[src/rtl/wb_flush_redirect_controller_if.sv]
// Redirect handshake between the WB flush controller (master) and the IF stage (slave).
interface wb_flush_redirect_controller_if;
    logic        redirect_valid;
    logic [31:0] redirect_pc;
    logic        redirect_ready;

    modport master (output redirect_valid, output redirect_pc, input redirect_ready);
    modport slave  (input redirect_valid, input redirect_pc, output redirect_ready);
endinterface

[src/rtl/wb_flush_redirect_controller.sv]
// Sequences WB-raised pipeline flushes: squashes in-flight fetch responses, then hands the redirect to IF.
// Optional flush event counter enabled by defining FLUSH_PERF_COUNTER_EN.
module wb_flush_redirect_controller #(
    parameter int unsigned MAX_OUTSTANDING  = 2,
    parameter logic [31:0] REFILL_VECTOR    = 32'hbfc00200,
    parameter logic [31:0] EXCEPTION_VECTOR = 32'hbfc00380
) (
    input  logic        clock,
    input  logic        reset_n,
    input  logic        wb_flush_pipe,
    input  logic        wb_exception_valid,
    input  logic        wb_eret_flush,
    input  logic        wb_tlb_write_flush,
    input  logic        wb_tlb_refill,
    input  logic [31:0] wb_program_count_plus4,
    input  logic [31:0] cp0_epc,
    input  logic        inst_req_fire,
    input  logic        inst_data_ok,
    output logic        flush_pipe,
    output logic        inst_resp_discard,
    wb_flush_redirect_controller_if.master redirect_if,
    output logic        busy,
    output logic [31:0] flush_count
);
    localparam int unsigned   CW      = $clog2(MAX_OUTSTANDING + 1);
    localparam logic [CW-1:0] MAX_CNT = CW'(MAX_OUTSTANDING);
    localparam logic [CW-1:0] ONE     = CW'(1);

    typedef enum logic [1:0] {IDLE, DRAIN, REDIRECT} state_t;

    state_t        state_q, state_d;
    logic [CW-1:0] outstanding_q, outstanding_d;
    logic [CW-1:0] discard_q, discard_d;
    logic [31:0]   redirect_pc_q;
    logic [31:0]   target;

    assign flush_pipe        = wb_flush_pipe;
    assign inst_resp_discard = inst_data_ok && (discard_q != '0);

    always_comb begin
        target = wb_program_count_plus4;
        if (wb_exception_valid)
            target = wb_tlb_refill ? REFILL_VECTOR : EXCEPTION_VECTOR;
        else if (wb_eret_flush)
            target = cp0_epc;
        else if (wb_tlb_write_flush)
            target = wb_program_count_plus4;
    end

    always_comb begin
        outstanding_d = outstanding_q;
        if (inst_req_fire && !inst_data_ok)
            outstanding_d = outstanding_q + ONE;
        else if (!inst_req_fire && inst_data_ok)
            outstanding_d = outstanding_q - ONE;
    end

    // A beat arriving in the event cycle is still accepted, so it is excluded from the reload.
    always_comb begin
        discard_d = discard_q;
        if (wb_flush_pipe)
            discard_d = (inst_data_ok && outstanding_q != '0) ? outstanding_q - ONE : outstanding_q;
        else if (inst_resp_discard)
            discard_d = discard_q - ONE;
    end

    always_ff @(posedge clock or negedge reset_n) begin
        if (!reset_n) begin
            state_q       <= IDLE;
            outstanding_q <= '0;
            discard_q     <= '0;
            redirect_pc_q <= '0;
        end else begin
            state_q       <= state_d;
            outstanding_q <= outstanding_d;
            discard_q     <= discard_d;
            if (wb_flush_pipe)
                redirect_pc_q <= target;
        end
    end

    // Leaving DRAIN on the next count lets the redirect rise right after the last squashed beat.
    always_comb begin
        state_d = state_q;
        case (state_q)
            IDLE:     if (wb_flush_pipe) state_d = DRAIN;
            DRAIN:    if (!wb_flush_pipe && discard_d == '0) state_d = REDIRECT;
            REDIRECT: begin
                if (wb_flush_pipe)
                    state_d = DRAIN;
                else if (redirect_if.redirect_ready)
                    state_d = IDLE;
            end
            default:  state_d = IDLE;
        endcase
    end

    always_comb begin
        redirect_if.redirect_valid = (state_q == REDIRECT);
        redirect_if.redirect_pc    = redirect_pc_q;
        busy                       = (state_q != IDLE);
    end

`ifdef FLUSH_PERF_COUNTER_EN
    logic [31:0] flush_count_q;

    always_ff @(posedge clock or negedge reset_n) begin
        if (!reset_n)
            flush_count_q <= '0;
        else if (wb_flush_pipe)
            flush_count_q <= flush_count_q + 32'd1;
    end

    assign flush_count = flush_count_q;
`else
    assign flush_count = '0;
`endif

`ifndef SYNTHESIS
    a_outstanding_overflow: assert property (@(posedge clock) disable iff (!reset_n)
        !(inst_req_fire && !inst_data_ok && outstanding_q == MAX_CNT))
        else $error("instruction-bus outstanding count exceeds MAX_OUTSTANDING");
    a_outstanding_underflow: assert property (@(posedge clock) disable iff (!reset_n)
        !(inst_data_ok && !inst_req_fire && outstanding_q == '0))
        else $error("instruction-bus response with nothing outstanding");
    a_req_while_busy: assert property (@(posedge clock) disable iff (!reset_n)
        !(inst_req_fire && busy))
        else $error("IF issued a fetch before taking the redirect");
`endif
endmodule
[src/flat_wrapper.sv]
// flat-port wrapper written by rule: the top's interface ports become plain ports
module wb_flush_redirect_controller_flat 
#(
    parameter int unsigned MAX_OUTSTANDING  = 2,
    parameter logic [31:0] REFILL_VECTOR    = 32'hbfc00200,
    parameter logic [31:0] EXCEPTION_VECTOR = 32'hbfc00380
)
  (clock, reset_n, wb_flush_pipe, wb_exception_valid, wb_eret_flush, wb_tlb_write_flush, wb_tlb_refill, wb_program_count_plus4, cp0_epc, inst_req_fire, inst_data_ok, flush_pipe, inst_resp_discard, busy, flush_count, redirect_if_redirect_valid, redirect_if_redirect_pc, redirect_if_redirect_ready);
  wb_flush_redirect_controller_if redirect_if_i ();
  input  logic clock;
  input  logic reset_n;
  input  logic wb_flush_pipe;
  input  logic wb_exception_valid;
  input  logic wb_eret_flush;
  input  logic wb_tlb_write_flush;
  input  logic wb_tlb_refill;
  input  logic [31:0] wb_program_count_plus4;
  input  logic [31:0] cp0_epc;
  input  logic inst_req_fire;
  input  logic inst_data_ok;
  output logic flush_pipe;
  output logic inst_resp_discard;
  output logic busy;
  output logic [31:0] flush_count;
  output wire logic [$bits(redirect_if_i.redirect_valid)-1:0] redirect_if_redirect_valid;
  output wire logic [$bits(redirect_if_i.redirect_pc)-1:0] redirect_if_redirect_pc;
  input wire logic [$bits(redirect_if_i.redirect_ready)-1:0] redirect_if_redirect_ready;
  assign redirect_if_redirect_valid = redirect_if_i.redirect_valid;
  assign redirect_if_redirect_pc = redirect_if_i.redirect_pc;
  assign redirect_if_i.redirect_ready = redirect_if_redirect_ready;
  wb_flush_redirect_controller #(.MAX_OUTSTANDING(MAX_OUTSTANDING), .REFILL_VECTOR(REFILL_VECTOR), .EXCEPTION_VECTOR(EXCEPTION_VECTOR)) u_core (.clock(clock), .reset_n(reset_n), .wb_flush_pipe(wb_flush_pipe), .wb_exception_valid(wb_exception_valid), .wb_eret_flush(wb_eret_flush), .wb_tlb_write_flush(wb_tlb_write_flush), .wb_tlb_refill(wb_tlb_refill), .wb_program_count_plus4(wb_program_count_plus4), .cp0_epc(cp0_epc), .inst_req_fire(inst_req_fire), .inst_data_ok(inst_data_ok), .flush_pipe(flush_pipe), .inst_resp_discard(inst_resp_discard), .redirect_if(redirect_if_i), .busy(busy), .flush_count(flush_count));
endmodule
[config.mk]
export PLATFORM = ihp-sg13g2
export DESIGN_NAME = wb_flush_redirect_controller_flat
export DESIGN_NICKNAME = d
export VERILOG_FILES = /design/src/rtl/wb_flush_redirect_controller_if.sv /design/src/rtl/wb_flush_redirect_controller.sv /design/src/flat_wrapper.sv
export SDC_FILE = /design/constraint.sdc
export NUM_CORES = 1
export LEC_CHECK = 0
export BUFFER_PORTS_ARGS = -buffer_cell sg13g2_buf_4
export CORE_ASPECT_RATIO = 0.5
export CORE_UTILIZATION = 49
export CTS_BUF_LIST = sg13g2_buf_4 sg13g2_buf_8 sg13g2_buf_16
export CTS_CLUSTER_DIAMETER = 60
export DETAILED_ROUTE_END_ITERATION = 6
export GPL_TIMING_DRIVEN = 0
export PLACE_DENSITY = 0.87
export SLEW_MARGIN = 20
export SYNTH_ARGS = -nofsm -noshare
export SYNTH_HDL_FRONTEND = slang
export SYNTH_SLANG_ARGS = --single-unit
export TNS_END_PERCENT = 1
[constraint.sdc]
create_clock -name clock -period 1.15 [get_ports clock]
set_input_delay 0.2875 -clock clock [delete_from_list [all_inputs] [get_ports clock]]
set_output_delay 0.2875 -clock clock [all_outputs]
set_load 0.02 [all_outputs]
==> results of run 1 <==
-- power by group --
part,switching (mW),total (mW),internal [mW]
Sequential,0.0832,2.06,1.97
Combinational,0.358,0.796,0.438
Clock,0.301,0.593,0.292
Total,0.742,3.44,2.70
-- metal layers --
metal   vias up  global-route usage  wire (um)
Metal1     1121                   -          -
Metal3       40               0.133       4310
Metal4        0             0.00211        269
Metal5        -                   0          0
Metal2      911               0.245       5750
-- synthesized netlist by cell type, types with 3 or more instances --
| cell type | instances |
|---|---|
| buf_8 | 6 |
| a21oi_1 | 24 |
| nand2b_1 | 13 |
| inv_1 | 11 |
| o21ai_1 | 37 |
| nand2_1 | 20 |
| buf_4 | 4 |
| dfrbpq_1 | 38 |
| nor2b_1 | 15 |
| xnor2_1 | 3 |
| buf_1 | 33 |
| a22oi_1 | 13 |
| nor2b_2 | 11 |
| buf_2 | 3 |
-- through the flow --
stage          total power, mW  cells  setup slack (ns)  setup TNS [ns]
6_report                  3.44    414            0.0995               0
4_1_cts                   3.46    414             0.104               0
3_3_place_gp              2.82    382             0.332               0
2_1_floorplan             2.48    277             0.385               0
5_1_grt                   3.58    414           0.00811               0
3_5_place_dp              2.86    403            -0.119           -2.40
-- flip-flops by register name, summed over array words and instances, names as in the netlist --
| signal | count |
|---|---|
| u_core.outstanding_q | 2 |
| u_core.discard_q | 2 |
| u_core.redirect_if.redirect_pc | 32 |
| u_core.state_q | 2 |
-- worst min-delay path, stage by stage --
cell    delay, ns
buf_16       0.05
nor4_1       0.03
a21o_1       0.08
-- logic make-up after synthesis --
family	synth area share
compound gates	0.185
simple gates	0.161
buf+inv	0.163
flops	0.478
xor+xnor	0.0112
other cells	0.00186
-- final cells by class --
type	count	area, sq um
clock inverter	2	10.9
inverter	12	78.0
fill	317	1670
timing repair buffer	126	1680
tie	32	232
multi-input combinational	147	1390
clock buffer	9	131
buffer	48	557
sequential	38	1860
-- final timing paths --
| kind | startpoint | end | slack (ns) | cells past startpoint |
|---|---|---|---|---|
| worst min-delay path | wb_flush_pipe | u_core.state_q[1] | 0.26 | 3 |
| worst max-delay path | wb_eret_flush | u_core.redirect_if.redirect_pc[5] | 0.1 | 6 |
| worst min register to register | u_core.outstanding_q[1] | u_core.outstanding_q[1] | 0.29 | 1 |
| max in group asynchronous | reset_n | u_core.discard_q[1] | 0.43 | 3 |
| min in group asynchronous | reset_n | u_core.redirect_if.redirect_pc[8] | 0.41 | 2 |
| worst max register to register | u_core.outstanding_q[0] | u_core.outstanding_q[1] | 0.47 | 3 |
==> flow_metrics.env, run 1 <==
export IMPL_outcome="completed"
export IMPL_clk_pin_slew_ns=0.04
export IMPL_clockBufferDepth=2
export IMPL_htreeDepth=3
export IMPL_yosys_warnings=1
export IMPL_arrival_ns=1.14
export IMPL_grt_pass1_wl_mm=15.8
export IMPL_netlist_top_cell_by_area="dfrbpq_1"
export IMPL_cp_cell_sequence="buf_16 -> buf_1 -> buf_4 -> buf_1 -> a21oi_1 -> o21ai_1"
export IMPL_power_density_nw_per_um2=580
export IMPL_start_util=0.512
export IMPL_antenna_found_initial=0
export IMPL_critical_path_most_common_cell="buf_1"
export IMPL_port_buffers=105
export IMPL_synth_ff_type="dfrbpq_1"
export IMPL_cts_resized=0
export IMPL_cts_buffers=9
export IMPL_drive_gt1_frac=0.348
export IMPL_firstDrtPassIters=4
export IMPL_finalNetCount=488
export IMPL_ys_seq_area_frac=0.478
export IMPL_final_common_cell="buf_4"
export IMPL_design_die_area_sq_um=15800
export IMPL_drc=0
export IMPL_power_leakage_nw=163
export IMPL_max_cap_violations=0
export IMPL_grt_pass1_vias=2260
export IMPL_cts_tree="built"
export IMPL_yosysTopAreaCellShare=0.478
export IMPL_postCtsHoldBufs=0
export IMPL_min_period_over_period=0.913
export IMPL_clkLatencyLatePin_ns=0.23
export IMPL_netlist_instances=246
export IMPL_min_path_type="input port to flop"
export IMPL_whs_ns=0.256
export IMPL_die_width_um=161
export IMPL_finalHoldViolations=0
export IMPL_synth_seq_cells=38
export IMPL_max_stage_delay_ns=0.22
export IMPL_overflow=0
export IMPL_cts_sinks=38
export IMPL_first_iter_violations=63
export IMPL_ctsRootBufferMaster="buf_4"
export IMPL_antenna_left=0
export IMPL_wire_per_inst_um=25.0
export IMPL_relSlewSlack=0.900
export IMPL_post_cts_setup_buffers=0
export IMPL_fin_skew_ns=0.00272
export IMPL_grt_max_degree=9
export IMPL_vias=2072
export IMPL_core_area_sq_um=7610
export IMPL_critPathSlowestCell="buf_1"
export IMPL_utilization=0.781
export IMPL_final_min_clock_period_ns=1.05
export IMPL_max_freq_mhz=952
export IMPL_area_growth_pct=52.4
export IMPL_fanout_violations=0
export IMPL_synth_area_sq_um=3900
export IMPL_final_cell_area_sq_um=5940
export IMPL_ir_worst_vdd_mv=10.2
export IMPL_required_ns=1.24
export IMPL_place_area_sq_um=5800
export IMPL_cpLargestDelayFamily="buffers and inverters"
export IMPL_rsz0062_at_grt="no"
export IMPL_synth_area_top_cells="dfrbpq_1 48%, o21ai_1 8.6%, buf_1 6.1%"
export IMPL_vias_per_cell=5.00
export IMPL_dpl_hpwl_mm=8.78
export IMPL_worst_pin_slew_ns=0.251
export IMPL_finalSetupViolations=0
export IMPL_worst_path_max_fanout=8
export IMPL_boundaryPins=142
export IMPL_startpoint_type="input port"
export IMPL_crit_buf_inv=4
export IMPL_finalWirelength_mm=10.3
export IMPL_layout_common_cells="118 x buf_4, 54 x buf_1, 38 x dfrbpq_1, 37 x o21ai_1, 32 x tielo"
export IMPL_rows=16
export IMPL_cp_end_kind="flop"
export IMPL_diodes=0
export IMPL_die_h_um=98.1
export IMPL_grt_usage=0.0909
export IMPL_slew_viol_final=0
export IMPL_critPathKind="input port to flop"
export IMPL_n_tap_cell=0
export IMPL_avgSynthCellArea_sq_um=15.8
export IMPL_yosysUniqueCellTypes=26
export IMPL_gp_congestion=0.605
No activity file was read; power rests on OpenSTA's default activity.
==> run 2: changes to the inputs <==
--- a/config.mk
+++ b/config.mk
@@ -5,7 +5,7 @@
 export SDC_FILE = /design/constraint.sdc
 export NUM_CORES = 1
 export LEC_CHECK = 0
-export BUFFER_PORTS_ARGS = -buffer_cell sg13g2_buf_4
+export BUFFER_PORTS_ARGS = -buffer_cell sg13g2_buf_2
 export CORE_ASPECT_RATIO = 0.5
 export CORE_UTILIZATION = 49
 export CTS_BUF_LIST = sg13g2_buf_4 sg13g2_buf_8 sg13g2_buf_16
@@ -13,6 +13,7 @@
 export DETAILED_ROUTE_END_ITERATION = 6
 export GPL_TIMING_DRIVEN = 0
 export PLACE_DENSITY = 0.87
+export RECOVER_POWER = 50
 export SLEW_MARGIN = 20
 export SYNTH_ARGS = -nofsm -noshare
 export SYNTH_HDL_FRONTEND = slang
==> flow_metrics.env, run 2 (synthesis results as in run 1) <==
export IMPL_outcome="completed"
export IMPL_n_tap_cell=0
export IMPL_min_period_over_period=0.911
export IMPL_post_cts_setup_buffers=0
export IMPL_cts_tree="built"
export IMPL_wire_per_inst_um=24.1
export IMPL_whs_ns=0.281
export IMPL_rows=16
export IMPL_grt_pass1_wl_mm=15.2
export IMPL_grt_pass1_vias=2173
export IMPL_fin_skew_ns=0.00617
export IMPL_ctsRootBufferMaster="buf_4"
export IMPL_layout_common_cells="89 x buf_1, 75 x buf_2, 38 x dfrbpq_1, 37 x o21ai_1, 32 x tielo"
export IMPL_worst_pin_slew_ns=0.251
export IMPL_required_ns=1.24
export IMPL_design_die_area_sq_um=15800
export IMPL_finalSetupViolations=0
export IMPL_ir_worst_vdd_mv=9.22
export IMPL_critPathSlowestCell="buf_1"
export IMPL_vias_per_cell=5.02
export IMPL_clockBufferDepth=2
export IMPL_vias=2077
export IMPL_first_iter_violations=64
export IMPL_diodes=0
export IMPL_boundaryPins=142
export IMPL_relSlewSlack=0.900
export IMPL_largest_reg_flops=32
export IMPL_worst_path_max_fanout=8
export IMPL_power_density_nw_per_um2=628
export IMPL_antenna_found_initial=0
export IMPL_final_common_cell="buf_1"
export IMPL_drive_gt1_frac=0.263
export IMPL_min_path_type="input port to flop"
export IMPL_die_width_um=161
export IMPL_overflow=0
export IMPL_cts_sinks=38
export IMPL_cts_resized=0
export IMPL_drc=0
export IMPL_max_stage_delay_ns=0.23
export IMPL_start_util=0.512
export IMPL_core_area_sq_um=7610
export IMPL_max_cap_violations=0
export IMPL_max_freq_mhz=955
export IMPL_gp_congestion=0.602
export IMPL_finalWirelength_mm=9.96
export IMPL_cp_end_kind="flop"
export IMPL_tns_ns=0
export IMPL_clk_pin_slew_ns=0.04
export IMPL_metal3_length_mm=4.09
export IMPL_dp_slack_ns=-0.113
export IMPL_drt_metal2_wl_mm=5.67
export IMPL_dpl_hpwl_mm=8.54
export IMPL_utilization=0.692
export IMPL_wl_metal4_um=209
export IMPL_postCtsHoldBufs=0
export IMPL_startpoint_type="input port"
export IMPL_htreeDepth=3
export IMPL_fanout_violations=0
export IMPL_grt_max_degree=9
export IMPL_final_min_clock_period_ns=1.05
export IMPL_firstDrtPassIters=4
export IMPL_fin_ws_ns=0.102
export IMPL_layoutNonFillerInstCount=414
export IMPL_arrival_ns=1.14
export IMPL_slew_viol_final=0
export IMPL_finalHoldViolations=0
export IMPL_port_buffers=105
export IMPL_critPathKind="input port to flop"
export IMPL_critical_path_most_common_cell="buf_1"
export IMPL_finalNetCount=488
export IMPL_cp_cell_sequence="buf_1 -> buf_1 -> inv_8 -> nor2_2 -> buf_8 -> buf_1 -> a22oi_1"
export IMPL_area_growth_pct=35.1
export IMPL_placed_cells=403
export IMPL_rsz0062_at_grt="no"
export IMPL_grt_usage=0.0855
export IMPL_die_h_um=98.1
export IMPL_cts_buffers=9
export IMPL_power_leakage_nw=177
export IMPL_clkLatencyLatePin_ns=0.22
export IMPL_antenna_left=0
## run 2: through the flow
step                cell area, sq um  total power [mW]
floorplan                       4120              2.48
global placement                5070              2.71
detailed placement              5230              2.75
CTS                             5370              3.33
global route                    5260              3.44
finish                          5260              3.30
## run 2: path summary, 6_finish.rpt
path                                                   start                                 end  slack [ns]  cells past startpoint
setup / recovery                               wb_flush_pipe  u_core.redirect_if.redirect_pc[27]        0.10                      7
hold / removal                                   cp0_epc[16]  u_core.redirect_if.redirect_pc[16]        0.28                      3
setup reg to reg                         u_core.discard_q[0]                   u_core.state_q[1]        0.47                      3
hold reg to reg            u_core.redirect_if.redirect_pc[0]   u_core.redirect_if.redirect_pc[0]        0.29                      2
max in group asynchronous                            reset_n  u_core.redirect_if.redirect_pc[28]        0.19                      4
min in group asynchronous                            reset_n             u_core.outstanding_q[0]        0.40                      2
## run 2: layout make-up
class / count / area [sq um]
multi-input cells: 147 / 1390
clock buffers: 9 / 131
repair buffers: 126 / 1050
tie cells: 32 / 232
inverters: 12 / 78.0
flip-flops and latches: 38 / 1860
clock inverters: 2 / 10.9
fillers: 405 / 2340
plain buffers: 48 / 512
## run 2: report_power, final
| part | internal (mW) | switching [mW] | total [mW] |
|---|---|---|---|
| combinational | 0.311 | 0.356 | 0.666 |
| clock | 0.292 | 0.296 | 0.588 |
| sequential | 1.97 | 0.0775 | 2.05 |
## run 2: worst max-delay path: cells and delay by family
kind	cells	cell delay, ns
buffers and inverters	5	0.65
AND/OR/NAND/NOR	1	0.11
AO/OA/AOI/OAI	1	0.10
## run 2: metal layers
layer	track usage	vias up	share of wire
Metal5	0	-	0
Metal4	0.00241	0	0.021
Metal3	0.124	34	0.41
Metal2	0.231	926	0.57
Metal1	-	1117	-
==> run 3: changes to the inputs <==
--- a/config.mk
+++ b/config.mk
@@ -14,6 +14,7 @@
 export GPL_TIMING_DRIVEN = 0
 export PLACE_DENSITY = 0.87
 export RECOVER_POWER = 50
+export SETUP_SLACK_MARGIN = 0.5
 export SLEW_MARGIN = 20
 export SYNTH_ARGS = -nofsm -noshare
 export SYNTH_HDL_FRONTEND = slang
==> flow_metrics.env, run 3 (synthesis results as in run 1) <==
export IMPL_ctsRootBufferMaster="buf_4"
export IMPL_critPathSlowestCell="buf_1"
export IMPL_fin_skew_ns=0.00182
export IMPL_finalSetupViolations=0
export IMPL_gp_congestion=0.594
export IMPL_boundaryPins=142
export IMPL_layout_common_cells="86 x buf_1, 76 x buf_2, 37 x o21ai_1, 35 x dfrbpq_1, 32 x tielo"
export IMPL_area_growth_pct=38.3
export IMPL_port_buffers=105
export IMPL_critPathKind="input port to flop"
export IMPL_placed_cells=403
export IMPL_cts_sinks=38
export IMPL_firstDrtPassIters=4
export IMPL_diodes=0
export IMPL_die_width_um=161
export IMPL_fin_ws_ns=0.147
export IMPL_pwr_share_seq=0.611
export IMPL_cts_buffers=9
export IMPL_drive_gt1_frac=0.286
export IMPL_clk_pin_slew_ns=0.04
export IMPL_finalHoldViolations=0
export IMPL_max_stage_delay_ns=0.21
export IMPL_final_common_cell="buf_1"
export IMPL_fanout_violations=0
export IMPL_die_h_um=98.1
export IMPL_core_area_sq_um=7610
export IMPL_critical_path_most_common_cell="buf_1"
export IMPL_startpoint_type="input port"
export IMPL_grtUsagemetal3=0.119
export IMPL_whs_ns=0.260
export IMPL_postCtsHoldBufs=0
export IMPL_grtUsagemetal4=0
export IMPL_worstHoldStart="wb_flush_pipe"
export IMPL_grt_usage=0.0843
export IMPL_clkLatencyLatePin_ns=0.22
export IMPL_grt_pass1_vias=2176
export IMPL_cpLargestDelayFamily="buffers and inverters"
export IMPL_tns_ns=0
export IMPL_design_die_area_sq_um=15800
export IMPL_p_comb_frac=0.218
export IMPL_relSlewSlack=0.902
export IMPL_wire_per_inst_um=23.8
export IMPL_min_path_type="input port to flop"
export IMPL_first_iter_violations=91
export IMPL_start_util=0.512
export IMPL_required_ns=1.24
export IMPL_grt_max_degree=9
export IMPL_vias=2057
export IMPL_antenna_left=0
export IMPL_outcome="completed"
export IMPL_grt_pass1_wl_mm=14.9
export IMPL_startpoint="wb_flush_pipe"
export IMPL_ir_worst_vdd_mv=6.86
export IMPL_power_leakage_nw=177
export IMPL_slew_viol_final=0
export IMPL_cp_cell_sequence="buf_16 -> buf_1 -> inv_8 -> nor2_2 -> buf_8 -> buf_1 -> a22oi_1"
export IMPL_worst_path_max_fanout=8
export IMPL_layoutNonFillerInstCount=416
export IMPL_power_density_nw_per_um2=623
export IMPL_finalNetCount=490
export IMPL_n_tap_cell=0
export IMPL_rows=16
export IMPL_rsz0062_at_grt="yes"
export IMPL_finalWirelength_mm=9.91
export IMPL_p_int_mw=2.62
export IMPL_clockBufferDepth=2
export IMPL_drc=0
export IMPL_htreeDepth=3
export IMPL_max_freq_mhz=997
export IMPL_dp_slack_ns=-0.164
export IMPL_crit_buf_inv=5
export IMPL_r2r_start="u_core.discard_q[0]"
export IMPL_cp_end_kind="flop"
export IMPL_largest_reg_flops=32
export IMPL_power_switching_uw=731
export IMPL_top_usage_layer="Metal2"
export IMPL_worst_pin_slew_ns=0.246
export IMPL_arrival_ns=1.09
export IMPL_final_min_clock_period_ns=1.00
export IMPL_overflow=0
export IMPL_pwr_share_clk=0.171
export IMPL_max_cap_violations=0
export IMPL_grtUsagemetal2=0.235
export IMPL_min_period_over_period=0.872
export IMPL_r2r_setup_slack_ns=0.42
export IMPL_vias_per_cell=4.94
export IMPL_switching_share=0.218
export IMPL_cts_tree="built"
export IMPL_antenna_found_initial=0
export IMPL_dpl_hpwl_mm=8.59
run 3: cell count changes in the layout (fill, tap and decap cells not counted), sizes merged:
cell and change:
buf +2
run 3: path summary, 6_finish.rpt:
kind	depth (start not counted)	to
worst max register to register	4	u_core.state_q[0]
min in group asynchronous	2	u_core.redirect_if.redirect_pc[9]
max in group asynchronous	4	u_core.redirect_if.redirect_pc[21]
worst max-delay path	7	u_core.redirect_if.redirect_pc[25]
worst min register to register	2	u_core.redirect_if.redirect_pc[12]
worst min-delay path	3	u_core.state_q[1]
run 3: final cells by class:
| cell class | instances | area, sq um |
|---|---|---|
| Buffer | 48 | 577 |
| Clock buffer | 9 | 131 |
| Clock inverter | 2 | 10.9 |
| Fill cell | 387 | 2220 |
| Inverter | 12 | 79.8 |
| Multi-Input combinational cell | 147 | 1400 |
| Sequential cell | 38 | 1870 |
| Tie cell | 32 | 232 |
| Timing Repair Buffer | 128 | 1100 |
run 3: metrics by stage:
stage / utilization / instance area (sq um) / total power [mW]
global route: 0.708 / 5390 / 3.49
detailed placement: 0.690 / 5250 / 2.76
global placement: 0.670 / 5100 / 2.71
CTS: 0.717 / 5450 / 3.37
finish: 0.708 / 5390 / 3.36
floorplan: - / 4140 / 2.48
run 3: what timing repair did:
action	4_1_cts	5_1_grt
pin swaps	1	1
setup buffers	2	0
gates resized for setup	11	0
endpoints found under the setup margin	103	104
run 3: routing by layer:
layer / vias up / wire (um)
Metal3: 51 / 3790
Metal4: 0 / 200
Metal5: - / 0
Metal2: 886 / 5920
Metal1: 1120 / -
run 3: worst reg2reg max path, stage by stage (launching register included):
cell      delay (ns)
dfrbpq_2        0.19
buf_1           0.09
nor2b_1         0.15
o21ai_1         0.09
a22oi_1         0.08
run 3: power groups by stage:
stage / registers, mW / logic, mW / clock network (mW)
final: 2.05 / 0.731 / 0.574
after global routing: 2.06 / 0.794 / 0.633
after CTS: 2.05 / 0.741 / 0.584
after detailed placement: 2.07 / 0.690 / 0
after global placement: 2.06 / 0.651 / 0
after floorplan: 2.11 / 0.376 / 0
